<file path="src/rtl/serial_frame_tx_arbiter.sv">
// serial_frame_tx_arbiter: shares one serial line among four requesters with round-robin
// arbitration. Each frame is a start bit, a 2-bit port, a 4-bit length, L payload bits and
// GAP_BITS idle-high bits. All sequencing advances only on clk_en bit ticks.
module serial_frame_tx_arbiter #(
    parameter int unsigned GAP_BITS = 1
) (
    input  logic        clk,
    input  logic        rst,
    input  logic        clk_en,
    input  logic [3:0]  req,
    input  logic [15:0] len,
    input  logic [59:0] data,
    output logic        ser_out,
    output logic [3:0]  ack,
    output logic        busy,
    output logic        done
);
    localparam int unsigned NUM_REQ = 4;
    localparam int unsigned LEN_W   = 4;
    localparam int unsigned DATA_W  = 15;
    localparam int unsigned HDR_W   = 6;
    localparam int unsigned GAP_W   = 3;
    // Gap counter load value: counts down to zero across the gap bits.
    localparam logic [GAP_W-1:0] GAP_LAST = GAP_W'((GAP_BITS == 0) ? 0 : (GAP_BITS - 1));

    typedef enum logic [2:0] {
        S_IDLE,
        S_START,
        S_PORT,
        S_LEN,
        S_DATA,
        S_GAP
    } state_t;

    state_t              state_q, state_d;
    logic [3:0]          fcnt_q, fcnt_d;   // bit position within PORT/LEN/DATA
    logic [GAP_W-1:0]    gcnt_q, gcnt_d;   // remaining gap bits
    logic [HDR_W-1:0]    hdr_q, hdr_d;     // {port, len} header, shifted out MSB first
    logic [DATA_W-1:0]   sh_q, sh_d;       // payload, left-aligned so data[L-1] leaves first
    logic [LEN_W-1:0]    len_q, len_d;
    logic [1:0]          last_q, last_d;   // round-robin pointer
    logic                ser_q, ser_d;
    logic [3:0]          ack_q, ack_d;
    logic                busy_q, busy_d;
    logic                done_q, done_d;

    logic                win_found;
    logic [1:0]          win_idx;
    logic [1:0]          cand;
    logic [3:0]          len_base;
    logic [5:0]          data_base;
    logic [LEN_W-1:0]    win_len;
    logic [DATA_W-1:0]   win_data;
    logic                end_payload;

    assign ser_out = ser_q;
    assign ack     = ack_q;
    assign busy    = busy_q;
    assign done    = done_q;

    // Round-robin winner: first set request scanning upward from last+1, wrapping.
    always_comb begin
        win_found = 1'b0;
        win_idx   = 2'd0;
        cand      = 2'd0;
        for (int unsigned i = 1; i <= NUM_REQ; i++) begin
            cand = last_q + 2'(i);
            if (!win_found && req[cand]) begin
                win_found = 1'b1;
                win_idx   = cand;
            end
        end
        len_base  = {win_idx, 2'b00};
        data_base = 6'(DATA_W) * 6'(win_idx);
        win_len   = len[len_base +: LEN_W];
        win_data  = data[data_base +: DATA_W];
    end

    // Next-state and registered-output logic for the frame sequencer.
    always_comb begin
        state_d     = state_q;
        fcnt_d      = fcnt_q;
        gcnt_d      = gcnt_q;
        hdr_d       = hdr_q;
        sh_d        = sh_q;
        len_d       = len_q;
        last_d      = last_q;
        ser_d       = ser_q;
        ack_d       = 4'b0000;
        busy_d      = busy_q;
        done_d      = 1'b0;
        end_payload = 1'b0;

        case (state_q)
            S_IDLE: begin
                if (clk_en && win_found) begin
                    state_d = S_START;
                    hdr_d   = {win_idx, win_len};
                    len_d   = win_len;
                    sh_d    = win_data << (4'(DATA_W) - win_len);
                    last_d  = win_idx;
                    ack_d   = 4'b0001 << win_idx;
                    ser_d   = 1'b0;
                    busy_d  = 1'b1;
                end
            end
            S_START: begin
                if (clk_en) begin
                    state_d = S_PORT;
                    fcnt_d  = 4'd1;
                    ser_d   = hdr_q[HDR_W-1];
                    hdr_d   = hdr_q << 1;
                end
            end
            S_PORT: begin
                if (clk_en) begin
                    ser_d = hdr_q[HDR_W-1];
                    hdr_d = hdr_q << 1;
                    if (fcnt_q == 4'd0) begin
                        state_d = S_LEN;
                        fcnt_d  = 4'd3;
                    end else begin
                        fcnt_d = fcnt_q - 4'd1;
                    end
                end
            end
            S_LEN: begin
                if (clk_en) begin
                    if (fcnt_q != 4'd0) begin
                        ser_d  = hdr_q[HDR_W-1];
                        hdr_d  = hdr_q << 1;
                        fcnt_d = fcnt_q - 4'd1;
                    end else if (len_q != 4'd0) begin
                        state_d = S_DATA;
                        fcnt_d  = len_q - 4'd1;
                        ser_d   = sh_q[DATA_W-1];
                        sh_d    = sh_q << 1;
                    end else begin
                        end_payload = 1'b1;
                    end
                end
            end
            S_DATA: begin
                if (clk_en) begin
                    if (fcnt_q != 4'd0) begin
                        ser_d  = sh_q[DATA_W-1];
                        sh_d   = sh_q << 1;
                        fcnt_d = fcnt_q - 4'd1;
                    end else begin
                        end_payload = 1'b1;
                    end
                end
            end
            S_GAP: begin
                if (clk_en) begin
                    if (gcnt_q == 3'd0) begin
                        state_d = S_IDLE;
                        busy_d  = 1'b0;
                    end else begin
                        gcnt_d = gcnt_q - 3'd1;
                    end
                end
            end
            default: begin
                state_d = S_IDLE;
                ser_d   = 1'b1;
                busy_d  = 1'b0;
            end
        endcase

        // Leaving the last payload bit: pulse done, then gap or straight back to idle.
        if (end_payload) begin
            done_d = 1'b1;
            ser_d  = 1'b1;
            if (GAP_BITS != 0) begin
                state_d = S_GAP;
                gcnt_d  = GAP_LAST;
            end else begin
                state_d = S_IDLE;
                busy_d  = 1'b0;
            end
        end
    end

    // State and output registers; reset aborts any frame in flight.
    always_ff @(posedge clk or posedge rst) begin
        if (rst) begin
            state_q <= S_IDLE;
            fcnt_q  <= 4'd0;
            gcnt_q  <= 3'd0;
            hdr_q   <= '0;
            sh_q    <= '0;
            len_q   <= '0;
            last_q  <= 2'd3;
            ser_q   <= 1'b1;
            ack_q   <= 4'b0000;
            busy_q  <= 1'b0;
            done_q  <= 1'b0;
        end else begin
            state_q <= state_d;
            fcnt_q  <= fcnt_d;
            gcnt_q  <= gcnt_d;
            hdr_q   <= hdr_d;
            sh_q    <= sh_d;
            len_q   <= len_d;
            last_q  <= last_d;
            ser_q   <= ser_d;
            ack_q   <= ack_d;
            busy_q  <= busy_d;
            done_q  <= done_d;
        end
    end

endmodule
</file>
<file path="config.mk">
export PLATFORM = asap7
export DESIGN_NAME = serial_frame_tx_arbiter
export DESIGN_NICKNAME = d
export VERILOG_FILES = /design/src/rtl/serial_frame_tx_arbiter.sv
export SDC_FILE = /design/constraint.sdc
export NUM_CORES = 1
export LEC_CHECK = 0
export BUFFER_PORTS_ARGS = -buffer_cell BUFx2_ASAP7_75t_R
export CORE_MARGIN = 1
export CORE_UTILIZATION = 60
export CORNER = WC
export DETAILED_ROUTE_END_ITERATION = 16
export GPL_TIMING_DRIVEN = 1
export PLACE_DENSITY = 0.86
export SLEW_MARGIN = 20
export SYNTH_ARGS = -nofsm -noshare
export SYNTH_HDL_FRONTEND = slang
export SYNTH_SLANG_ARGS = --single-unit
</file>
<file path="constraint.sdc">
# times in ps, capacitances in fF
create_clock -name clk -period 1780 [get_ports clk]
set_input_delay 356 -clock clk [delete_from_list [all_inputs] [get_ports clk]]
set_output_delay 356 -clock clk [all_outputs]
set_load 1 [all_outputs]
</file>
==> metrics.md, run 1 <==
| Metric | Value |
|---|---|
| Worst-Margin Slew | `237 ps` |
| Max cap viols | `0` |
| Status | `completed` |
| Tot GR Track Use | `10.5%` |
| HPWL after detailed placement | `1020 um` |
| Avg WL per Cell | `1.87 um` |
| Largest net degree at the start of global routing | `33` |
| Std-Cell Core Area | `102 um2` |
| Clock root cell | `BUFx2` |
| Final setup viols | `0` |
| Die area | `150 um2` |
| Ys async rst share | `100%` |
| Maximum clock rate | `1010 MHz` |
| Hold Buf Count CTS | `0` |
| Width of the die | `12.3 um` |
| Layout cell share with drive strength beyond 1 | `43.1%` |
| Most used DFF post-synth | `DFFASRHQNx1` |
| Synth cell types | `36` |
| Avg Vias per Cell | `7.50` |
| M3 usage | `20.0%` |
| Pins Over Slew Limit | `0` |
| Arrival time of the worst setup path | `1043 ps` |
| Vias in the first global route | `4712` |
| Worst-Skew Late Latency | `87 ps` |
| Minimum clock period | `987 ps` |
| Total power | `223 uW` |
| Register area share after synthesis | `26.4%` |
| Placed Area | `70.5 um2` |
| CTS max path bufs | `2` |
| TritonRoute pass-1 iters | `4` |
| R2r setup slk | `930 ps` |
| Final instance area | `71.5 um2` |
| Core Rows | `37` |
| Req. time, crit path | `1836 ps` |
| Post-cts resize count | `0` |
| Setup bufs post-CTS | `0` |
| R2r startpoint | `last_q[1]` |
| Rel. slew slack | `26.0%` |
| Routed Wire Length | `1280 um` |
| Grt M2 use | `24.9%` |
| Final Cycle Share | `55.4%` |
| Seq cells post-synth | `44` |
| Routability Congestion | `0.604` |
| VDD IR max | `1390 uV` |
| Nets | `694` |
| CTS buffer count | `5` |
| ANT nets after route | `0` |
| Cells after Synth | `507` |
| P&R area growth vs syn | `13.3%` |
| Start point of the critical path | `req[3]` |
| TritonCTS Sinks | `44` |
| DRC errors left | `0` |
| Via count | `5147` |
| M4 Resource Use GR | `4.38%` |
| Worst Skew | `12.4 ps` |
| First-pass GRT wire length | `2140 um` |
| Top Ports | `90` |
| H-tree depth | `2` |
| CP Capture Type | `flip-flop` |
| Initial drt markers | `173` |
| Post-Syn Area | `63.1 um2` |
| Leakage | `0.675 uW` |
| CTS tree | `built` |
| Initial Util | `61.9%` |
| Crit start category | `input pin` |
| Clock transition at path regs | `67 ps` |
| Worst setup path class | `in2reg` |
| YS warnings | `1` |
| ANT cells | `0` |
| Port buffer count | `89` |
| Peak-usage layer in the global routing report | `M2` |
| Final-report hold violation count | `0` |
| Setup_tns | `0 ps` |
| Pwr/cell area | `3120 nW/um2` |
| Hold Path Class | `reg2reg` |
| Worst hold start | `hdr_q[3]` |
| Critical Path Fanout Max | `32` |
| Syn Area/Cell | `0.124 um2` |
| Die Y-Extent | `12.3 um` |
| GRT overflow | `0` |
| Unrepaired setup endpoints after global routing | `false` |
-- cells in the final DEF (no fill, tap or decap), drive strengths merged --
cell type    n
AO22         3
OA21        32
AO31         2
OAI21       11
XNOR2        4
OR3         24
AOI21       29
AOI221       1
AO21        49
NOR2        17
AO211        7
XOR2         1
NOR3         2
OA211       48
OA22         1
AOI211      13
TIEHI       44
AOI22        5
NAND3        1
AO32         8
AO221        8
AND3        27
OA31         3
AND4         1
BUF        102
OR2         11
AND2        45
INV         42
DFFASRHQN   44
NAND2       27
-- critical path, stage by stage --
cell and delay, ps:
BUFx2 32, AND3x1 28, BUFx2 73, OAI21x1 109, BUFx2 127, AOI211x1 70, AOI21x1 46, AND3x1 56
AND2x2 35, AO221x1 33, AO221x1 40, OA22x2 32
-- state kept, by name, summed over array words and instances, names as in the netlist --
signal	cells
ack	4
busy	1
done	1
fcnt_q	4
gcnt_q	3
hdr_q	6
last_q	2
len_q	4
ser_out	1
sh_q	15
state_q	3
-- per-layer routing --
layer | share of wire (%) | vias to the layer above | routed length, um
M1 | - | 1993 | -
M2 | 36 | 2754 | 463
M3 | 48 | 355 | 611
M4 | 14 | 45 | 175
M5 | 2.3 | 0 | 30
M6 | 0 | 0 | 0
M7 | 0 | - | 0
-- final cells by class --
type                    count  area, um2
flip-flops and latches     44       16.7
inverters                  40       1.78
multi-input cells         380       41.1
clock buffers               6      0.539
fillers                   517       30.5
repair buffers             96       7.09
well taps                  74       2.16
clock inverters             2      0.175
tie cells                  44       1.92
-- through the flow --
stage               util [%]  instances  worst slack [ps]  hold slack [ps]
global route            70.1        686               772             84.0
floorplan                  -        550               922             78.6
global placement        69.2        676               724             81.6
detailed placement      69.2        676               708             83.4
CTS                     69.9        684               800             81.3
finish                  70.1        686               793             80.7
-- cells by family after synthesis --
kind of cell	count (synthesis)	synth area share, %
AO/OA/AOI/OAI	220	41.9
AND/OR/NAND/NOR	155	22.0
buffers and inverters	82	8.34
flip-flops	44	26.4
XOR/XNOR	5	1.27
other	1	0.0693
-- final timing paths --
path | to | cells after the start
min | hdr_q[3] | 1
min in group asynchronous | fcnt_q[1] | 2
max in group asynchronous | last_q[0] | 3
max | sh_q[12] | 12
min reg2reg | hdr_q[3] | 1
max reg2reg | sh_q[12] | 12
-- where the power goes --
| part | internal (uW) | leakage, uW | switching, uW |
|---|---|---|---|
| clock | 4.24 | 0.0108 | 7.81 |
| sequential | 36.9 | 0.103 | 11.7 |
| combinational | 81.4 | 0.560 | 80.2 |
| total | 123 | 0.675 | 99.7 |
-- synthesized netlist by cell type, drive strengths merged, types with 3 or more instances --
cell type	number	area share, %
OA31	3	1.0
XNOR2	4	1.0
BUF	42	5.5
INV	40	2.8
AOI211	13	3.6
AO211	7	2.6
OR2	11	1.5
AO32	8	1.5
AO221	8	1.8
AO21	49	6.8
AOI21	29	5.4
AO22	3	0.65
OR3	24	3.3
OA21	32	5.2
OAI21	11	2.0
DFFASRHQN	44	26
OA211	48	8.9
AND3	27	3.7
AND2	45	6.2
NAND2	27	3.8
AOI22	5	1.2
NOR2	17	2.4
(Power assumes the default switching activity.)
==> inputs of run 2 (changes only) <==
- CORE_UTILIZATION: 60 -> 58
- PLACE_DENSITY: 0.86 -> 0.84
- clock period: 1780 -> 990 ps (I/O delays scaled with it)
==> metrics.md, run 2 (synthesis gave the netlist of run 1 again) <==
| Metric | Value |
|---|---|
| Status | `completed` |
| Clock root cell | `BUFx2` |
| Die Y-Extent | `12.4 um (+1.4%)` |
| Worst-Skew Late Latency | `85 ps (-2 ps)` |
| Pwr/cell area | `5560 nW/um2 (+78%)` |
| Fillcell total | `564 (+9.1%)` |
| Clock transition at path regs | `68 ps (about the same)` |
| DP Worst Slack | `95.5 ps (-613 ps)` |
| ANT nets after route | `0 (unchanged)` |
| Critical Path Fanout Max | `32 (unchanged)` |
| M2 WL | `474 um (+2.4%)` |
| M4 wire len | `161 um (-8.0%)` |
| First-pass GRT wire length | `2130 um (-0.51%)` |
| Util after Layout | `67.3% (-2.8 points)` |
| Leakage | `0.674 uW (about the same)` |
| Worst hold start | `hdr_q[2]` |
| Worst-Margin Slew | `225 ps (-11.7 ps)` |
| Core Rows | `38 (+2.7%)` |
| P&R area growth vs syn | `13.4%` |
| Avg WL per Cell | `1.84 um (-1.2%)` |
| Routed Wire Length | `1270 um (-0.63%)` |
| Largest registers | `sh_q x15, hdr_q x6` |
| DRC errors left | `0 (unchanged)` |
| Final Cycle Share | `81.3%` |
| Die area | `154 um2 (+2.9%)` |
| VDD IR max | `2330 uV (+68%)` |
| Port buffer count | `89 (unchanged)` |
| Initial Util | `59.3% (-2.6 points)` |
| Highest routed layer | `M5` |
| Req. time, crit path | `1047 ps (-789 ps)` |
| Post-cts resize count | `0 (unchanged)` |
| Max cap viols | `0 (unchanged)` |
| Worst Skew | `10.3 ps (-2.08 ps)` |
| H-tree depth | `2 (unchanged)` |
| Minimum clock period | `805 ps` |
| Setup_tns | `0 ps (unchanged)` |
| Maximum clock rate | `1240 MHz` |
| Start point of the critical path | `req[3]` |
| ANT cells | `0 (unchanged)` |
| Hold Buf Count CTS | `0 (unchanged)` |
| Pins Over Slew Limit | `0 (unchanged)` |
| Avg Vias per Cell | `7.33 (-2.3%)` |
| Hold Path Class | `reg2reg` |
| CTS max path bufs | `2 (unchanged)` |
| Unrepaired setup endpoints after global routing | `false` |
| Crit start category | `input pin` |
| Layout cell share with drive strength beyond 1 | `43.3% (+0.19 points)` |
| Setup bufs post-CTS | `0 (unchanged)` |
| Std-Cell Core Area | `106 um2 (+4.3%)` |
| Final setup viols | `0 (unchanged)` |
| TritonRoute pass-1 iters | `4 (unchanged)` |
| Arrival time of the worst setup path | `861 ps (-182 ps)` |
| Initial drt markers | `129 (-25%)` |
| GRT overflow | `0 (unchanged)` |
| Routability Congestion | `0.623 (+3.2%)` |
| Vias in the first global route | `4692 (-0.42%)` |
| Nets | `696 (+0.29%)` |
| Via count | `5057 (-1.7%)` |
| Largest Register | `sh_q` |
| HPWL after detailed placement | `1030 um (+0.46%)` |
| Commonest non-fill, non-tap cell in the layout | `BUFx2` |
| CTS buffer count | `5 (unchanged)` |
| Top Ports | `90 (unchanged)` |
| CTS tree | `built` |
| Rel. slew slack | `29.6% (+3.7 points)` |
| Total power | `398 uW (+79%)` |
| Post-route setup slack | `185 ps (-608 ps)` |
| Tot GR Track Use | `10.2% (-0.29 points)` |
| Final-report hold violation count | `0 (unchanged)` |
| R2r setup slk | `190 ps (-740 ps)` |
| Worst setup path class | `in2reg` |
| Max FFs per register | `15 (unchanged)` |
| TritonCTS Sinks | `44 (unchanged)` |
| M3 WL | `611 um (unchanged)` |
| R2r startpoint | `last_q[0]` |
| Width of the die | `12.4 um (+1.4%)` |
| CP Capture Type | `flip-flop` |
| Largest net degree at the start of global routing | `33 (unchanged)` |
| Leading cell types in the layout, fill and taps excluded | `BUFx2, AO21x1, OA211x2, AND2x2` |
## run 2: cell count changes in the layout (fill, tap and decap cells not counted), sizes merged
cell / delta
INV: +1
BUF: +1
## run 2: path summary, 6_finish.rpt
check,to,cells past startpoint
worst min-delay path,hdr_q[2],1
worst max register to register,sh_q[4],11
worst max-delay path,sh_q[4],12
min in group asynchronous,fcnt_q[0],2
worst min register to register,hdr_q[2],1
max in group asynchronous,last_q[0],3
## run 2: where the power goes
group | total [uW] | leakage (uW) | internal (uW) | switching (uW)
logic | 290 | 0.562 | 146 | 144
clock network | 20.0 | 0.00931 | 5.63 | 14.4
registers | 87.7 | 0.103 | 66.3 | 21.3
## run 2: routing by layer
layer	vias up	global-route usage, %
M6	0	0
M2	2696	24.6
M5	0	1.71
M3	328	19.5
M4	36	4.13
M7	-	0
M1	1997	-
## run 2: per-stage QoR
step	cell area [um2]	instances	hold WS [ps]
3_3_place_gp	70.7	680	81.7
2_1_floorplan	65.0	550	78.6
3_5_place_dp	70.7	680	82.5
4_1_cts	71.4	688	81.1
6_report	71.6	690	80.6
5_1_grt	71.6	690	83.1
## run 2: layout make-up
type                    count  area (um2)  share of cell area [%]
inverters                  40        1.78                    2.49
well taps                  76        2.22                    3.10
clock buffers               5       0.365                   0.509
clock inverters             3       0.277                   0.387
multi-input cells         380        41.1                    57.4
flip-flops and latches     44        16.7                    23.3
tie cells                  44        1.92                    2.69
repair buffers             98        7.22                    10.1
## run 2: critical path: stages
cell	delay (ps)
BUFx2	32
OR2x2	39
OA31x2	85
OAI21x1	67
BUFx2	126
AOI211x1	69
AOI21x1	45
AND3x1	54
AND2x2	35
AO221x1	33
AO221x1	40
OA21x2	32
==> inputs of run 3 (changes only) <==
- CORE_UTILIZATION: 58 -> 52
- PLACE_DENSITY: 0.84 -> 0.79
- clock period: 990 -> 650 ps (I/O delays scaled with it)
==> metrics.md, run 3 (synthesis gave the netlist of run 1 again) <==
| Metric | Value |
|---|---|
| Layout cell share with drive strength beyond 1 | `48.9% (+5.6 points)` |
| CTS tree | `built` |
| Max cap viols | `0 (unchanged)` |
| Die area | `169 um2 (+9.6%)` |
| Leading cell types in the layout, fill and taps excluded | `BUFx2, AO21x1, OA211x2, AND2x2` |
| Rel. slew slack | `27.7% (-1.9 points)` |
| Fillcell total | `633 (+12%)` |
| M2 WL | `515 um (+8.6%)` |
| Worst-Skew Late Latency | `85 ps (about the same)` |
| CP Capture Type | `flip-flop` |
| CP max-delay cell | `DFFASRHQNx1` |
| CTS max path bufs | `2 (unchanged)` |
| P&R area growth vs syn | `23.5%` |
| Die Y-Extent | `13.0 um (+4.7%)` |
| Tot GR Track Use | `10.2% (+0.046 points)` |
| Largest registers | `sh_q x15, hdr_q x6` |
| Top Ports | `90 (unchanged)` |
| Avg WL per Cell | `1.84 um (-0.13%)` |
| Area of all sequential standard cells | `16.7 um2 (unchanged)` |
| Hold Buf Count CTS | `0 (unchanged)` |
| Minimum clock period | `640 ps` |
| Status | `completed` |
| Std-Cell Core Area | `118 um2 (+11%)` |
| Clock transition at path regs | `44 ps (-25 ps)` |
| Final setup viols | `0 (unchanged)` |
| M3 WL | `710 um (+16%)` |
| Via count | `5478 (+8.3%)` |
| Nets | `763 (+9.6%)` |
| TritonRoute pass-1 iters | `4 (unchanged)` |
| Clock root cell | `BUFx4` |
| First-pass GRT wire length | `2320 um (+9.3%)` |
| Worst setup path class | `reg2reg` |
| Req. time, crit path | `728 ps (-319 ps)` |
| Pwr/cell area | `8700 nW/um2 (+56%)` |
| Largest Register | `sh_q` |
| Routed Wire Length | `1400 um (+10%)` |
| Commonest non-fill, non-tap cell in the layout | `BUFx2` |
| Crit start category | `flip-flop` |
| Width of the die | `13.0 um (+4.7%)` |
| Maximum clock rate | `1560 MHz` |
| Vias in the first global route | `5092 (+8.5%)` |
| Max FFs per register | `15 (unchanged)` |
| Initial Util | `53.3% (-6.0 points)` |
| HPWL after detailed placement | `1160 um (+12%)` |
| Arrival time of the worst setup path | `717 ps (-144 ps)` |
| GRT overflow | `0 (unchanged)` |
| Core Rows | `40 (+5.3%)` |
| Area of the multi-input gates | `41.2 um2 (+0.32%)` |
| Critical Path Fanout Max | `14 (-56%)` |
| Crit-path cells | `BUFx6f -> INVx2 -> AND3x2 -> BUFx2 -> OA211x2 -> AOI211x1 -> OR2x2 -> BUFx2 -> OR3x1 -> OA211x2 -> AO221x1 -> AO21x2` |
| Largest net degree at the start of global routing | `34 (+3.0%)` |
| VDD IR max | `3870 uV (+66%)` |
| TritonCTS Sinks | `44 (unchanged)` |
| Avg Vias per Cell | `7.20 (-1.8%)` |
| Worst-Margin Slew | `231 ps (+6.06 ps)` |
| Hold Path Class | `reg2reg` |
| DRC errors left | `0 (unchanged)` |
| Leakage | `0.779 uW (+16%)` |
| Pins Over Slew Limit | `0 (unchanged)` |
| Delay-heaviest family, CP | `compound AO/OA/AOI/OAI gates` |
| M4 wire len | `149 um (-7.5%)` |
| Setup_tns | `0 ps (unchanged)` |
| Highest routed layer | `M5` |
| Port buffer count | `89 (unchanged)` |
| Worst Skew | `6.75 ps (-3.53 ps)` |
| Final Cycle Share | `98.4%` |
| Max incr delay on CP | `103 ps (-24 ps)` |
| ANT nets after route | `0 (unchanged)` |
| Initial drt markers | `155 (+20%)` |
| Routability Congestion | `0.597 (-4.2%)` |
| Total power | `677 uW (+70%)` |
| CTS buffer count | `5 (unchanged)` |
| Final-report hold violation count | `0 (unchanged)` |
| ANT cells | `0 (unchanged)` |
| H-tree depth | `2 (unchanged)` |
| Buf+Inv Stages, Crit Path | `4 (+2)` |
| Util after Layout | `65.8% (-1.5 points)` |
## run 3: changes by cell type in the layout (fill, tap and decap cells not counted), sizes merged
cell	delta
OAI21	+1
BUF	+66
## run 3: final timing paths
kind                            from        end  slack, ps  depth (start not counted)
setup / recovery           last_q[1]    sh_q[9]         10                         12
max in group asynchronous        rst  gcnt_q[1]        403                          3
hold reg to reg            gcnt_q[2]  gcnt_q[2]         83                          1
setup reg to reg           last_q[1]    sh_q[9]         10                         12
hold / removal             gcnt_q[2]  gcnt_q[2]         83                          1
min in group asynchronous        rst    sh_q[3]         96                          2
## run 3: stage by stage
stage | hold slack [ps] | worst slack, ps | cells | instance area, um2
6_report | 83.4 | 10.4 | 761 | 77.9
5_1_grt | 85.2 | -0.560 | 761 | 77.9
4_1_cts | 83.3 | 9.91 | 751 | 76.9
3_5_place_dp | 83.4 | -40.4 | 742 | 76.0
3_3_place_gp | 80.8 | -27.8 | 742 | 76.0
2_1_floorplan | 78.6 | 13.3 | 550 | 65.0
## run 3: layout make-up
cell class,instances,area share [%]
Tap cell,80,3.00
Clock buffer,5,0.655
Clock inverter,3,0.356
Timing Repair Buffer,164,16.9
Multi-Input combinational cell,381,53.0
Sequential cell,44,21.4
Tie cell,44,2.47
Inverter,40,2.28
## run 3: metal layers
layer / vias to the layer above / GRT usage, %
M2: 2955 / 23.5
M6: 0 / 0
M1: 2133 / -
M5: 0 / 1.61
M4: 34 / 3.25
M7: - / 0
M3: 356 / 21.3
## run 3: power by group
part           switching [uW]  total, uW  internal, uW
Sequential               21.7        123           101
Clock                    22.9       35.9          13.0
Combinational             247        519           271
Total                     291        677           385
## run 3: repair_timing
item	CTS	global route
setup endpoints to repair	6	12
gates cloned	0	1
resized for setup	0	5
setup buffers	1	9
pin swaps	0	5
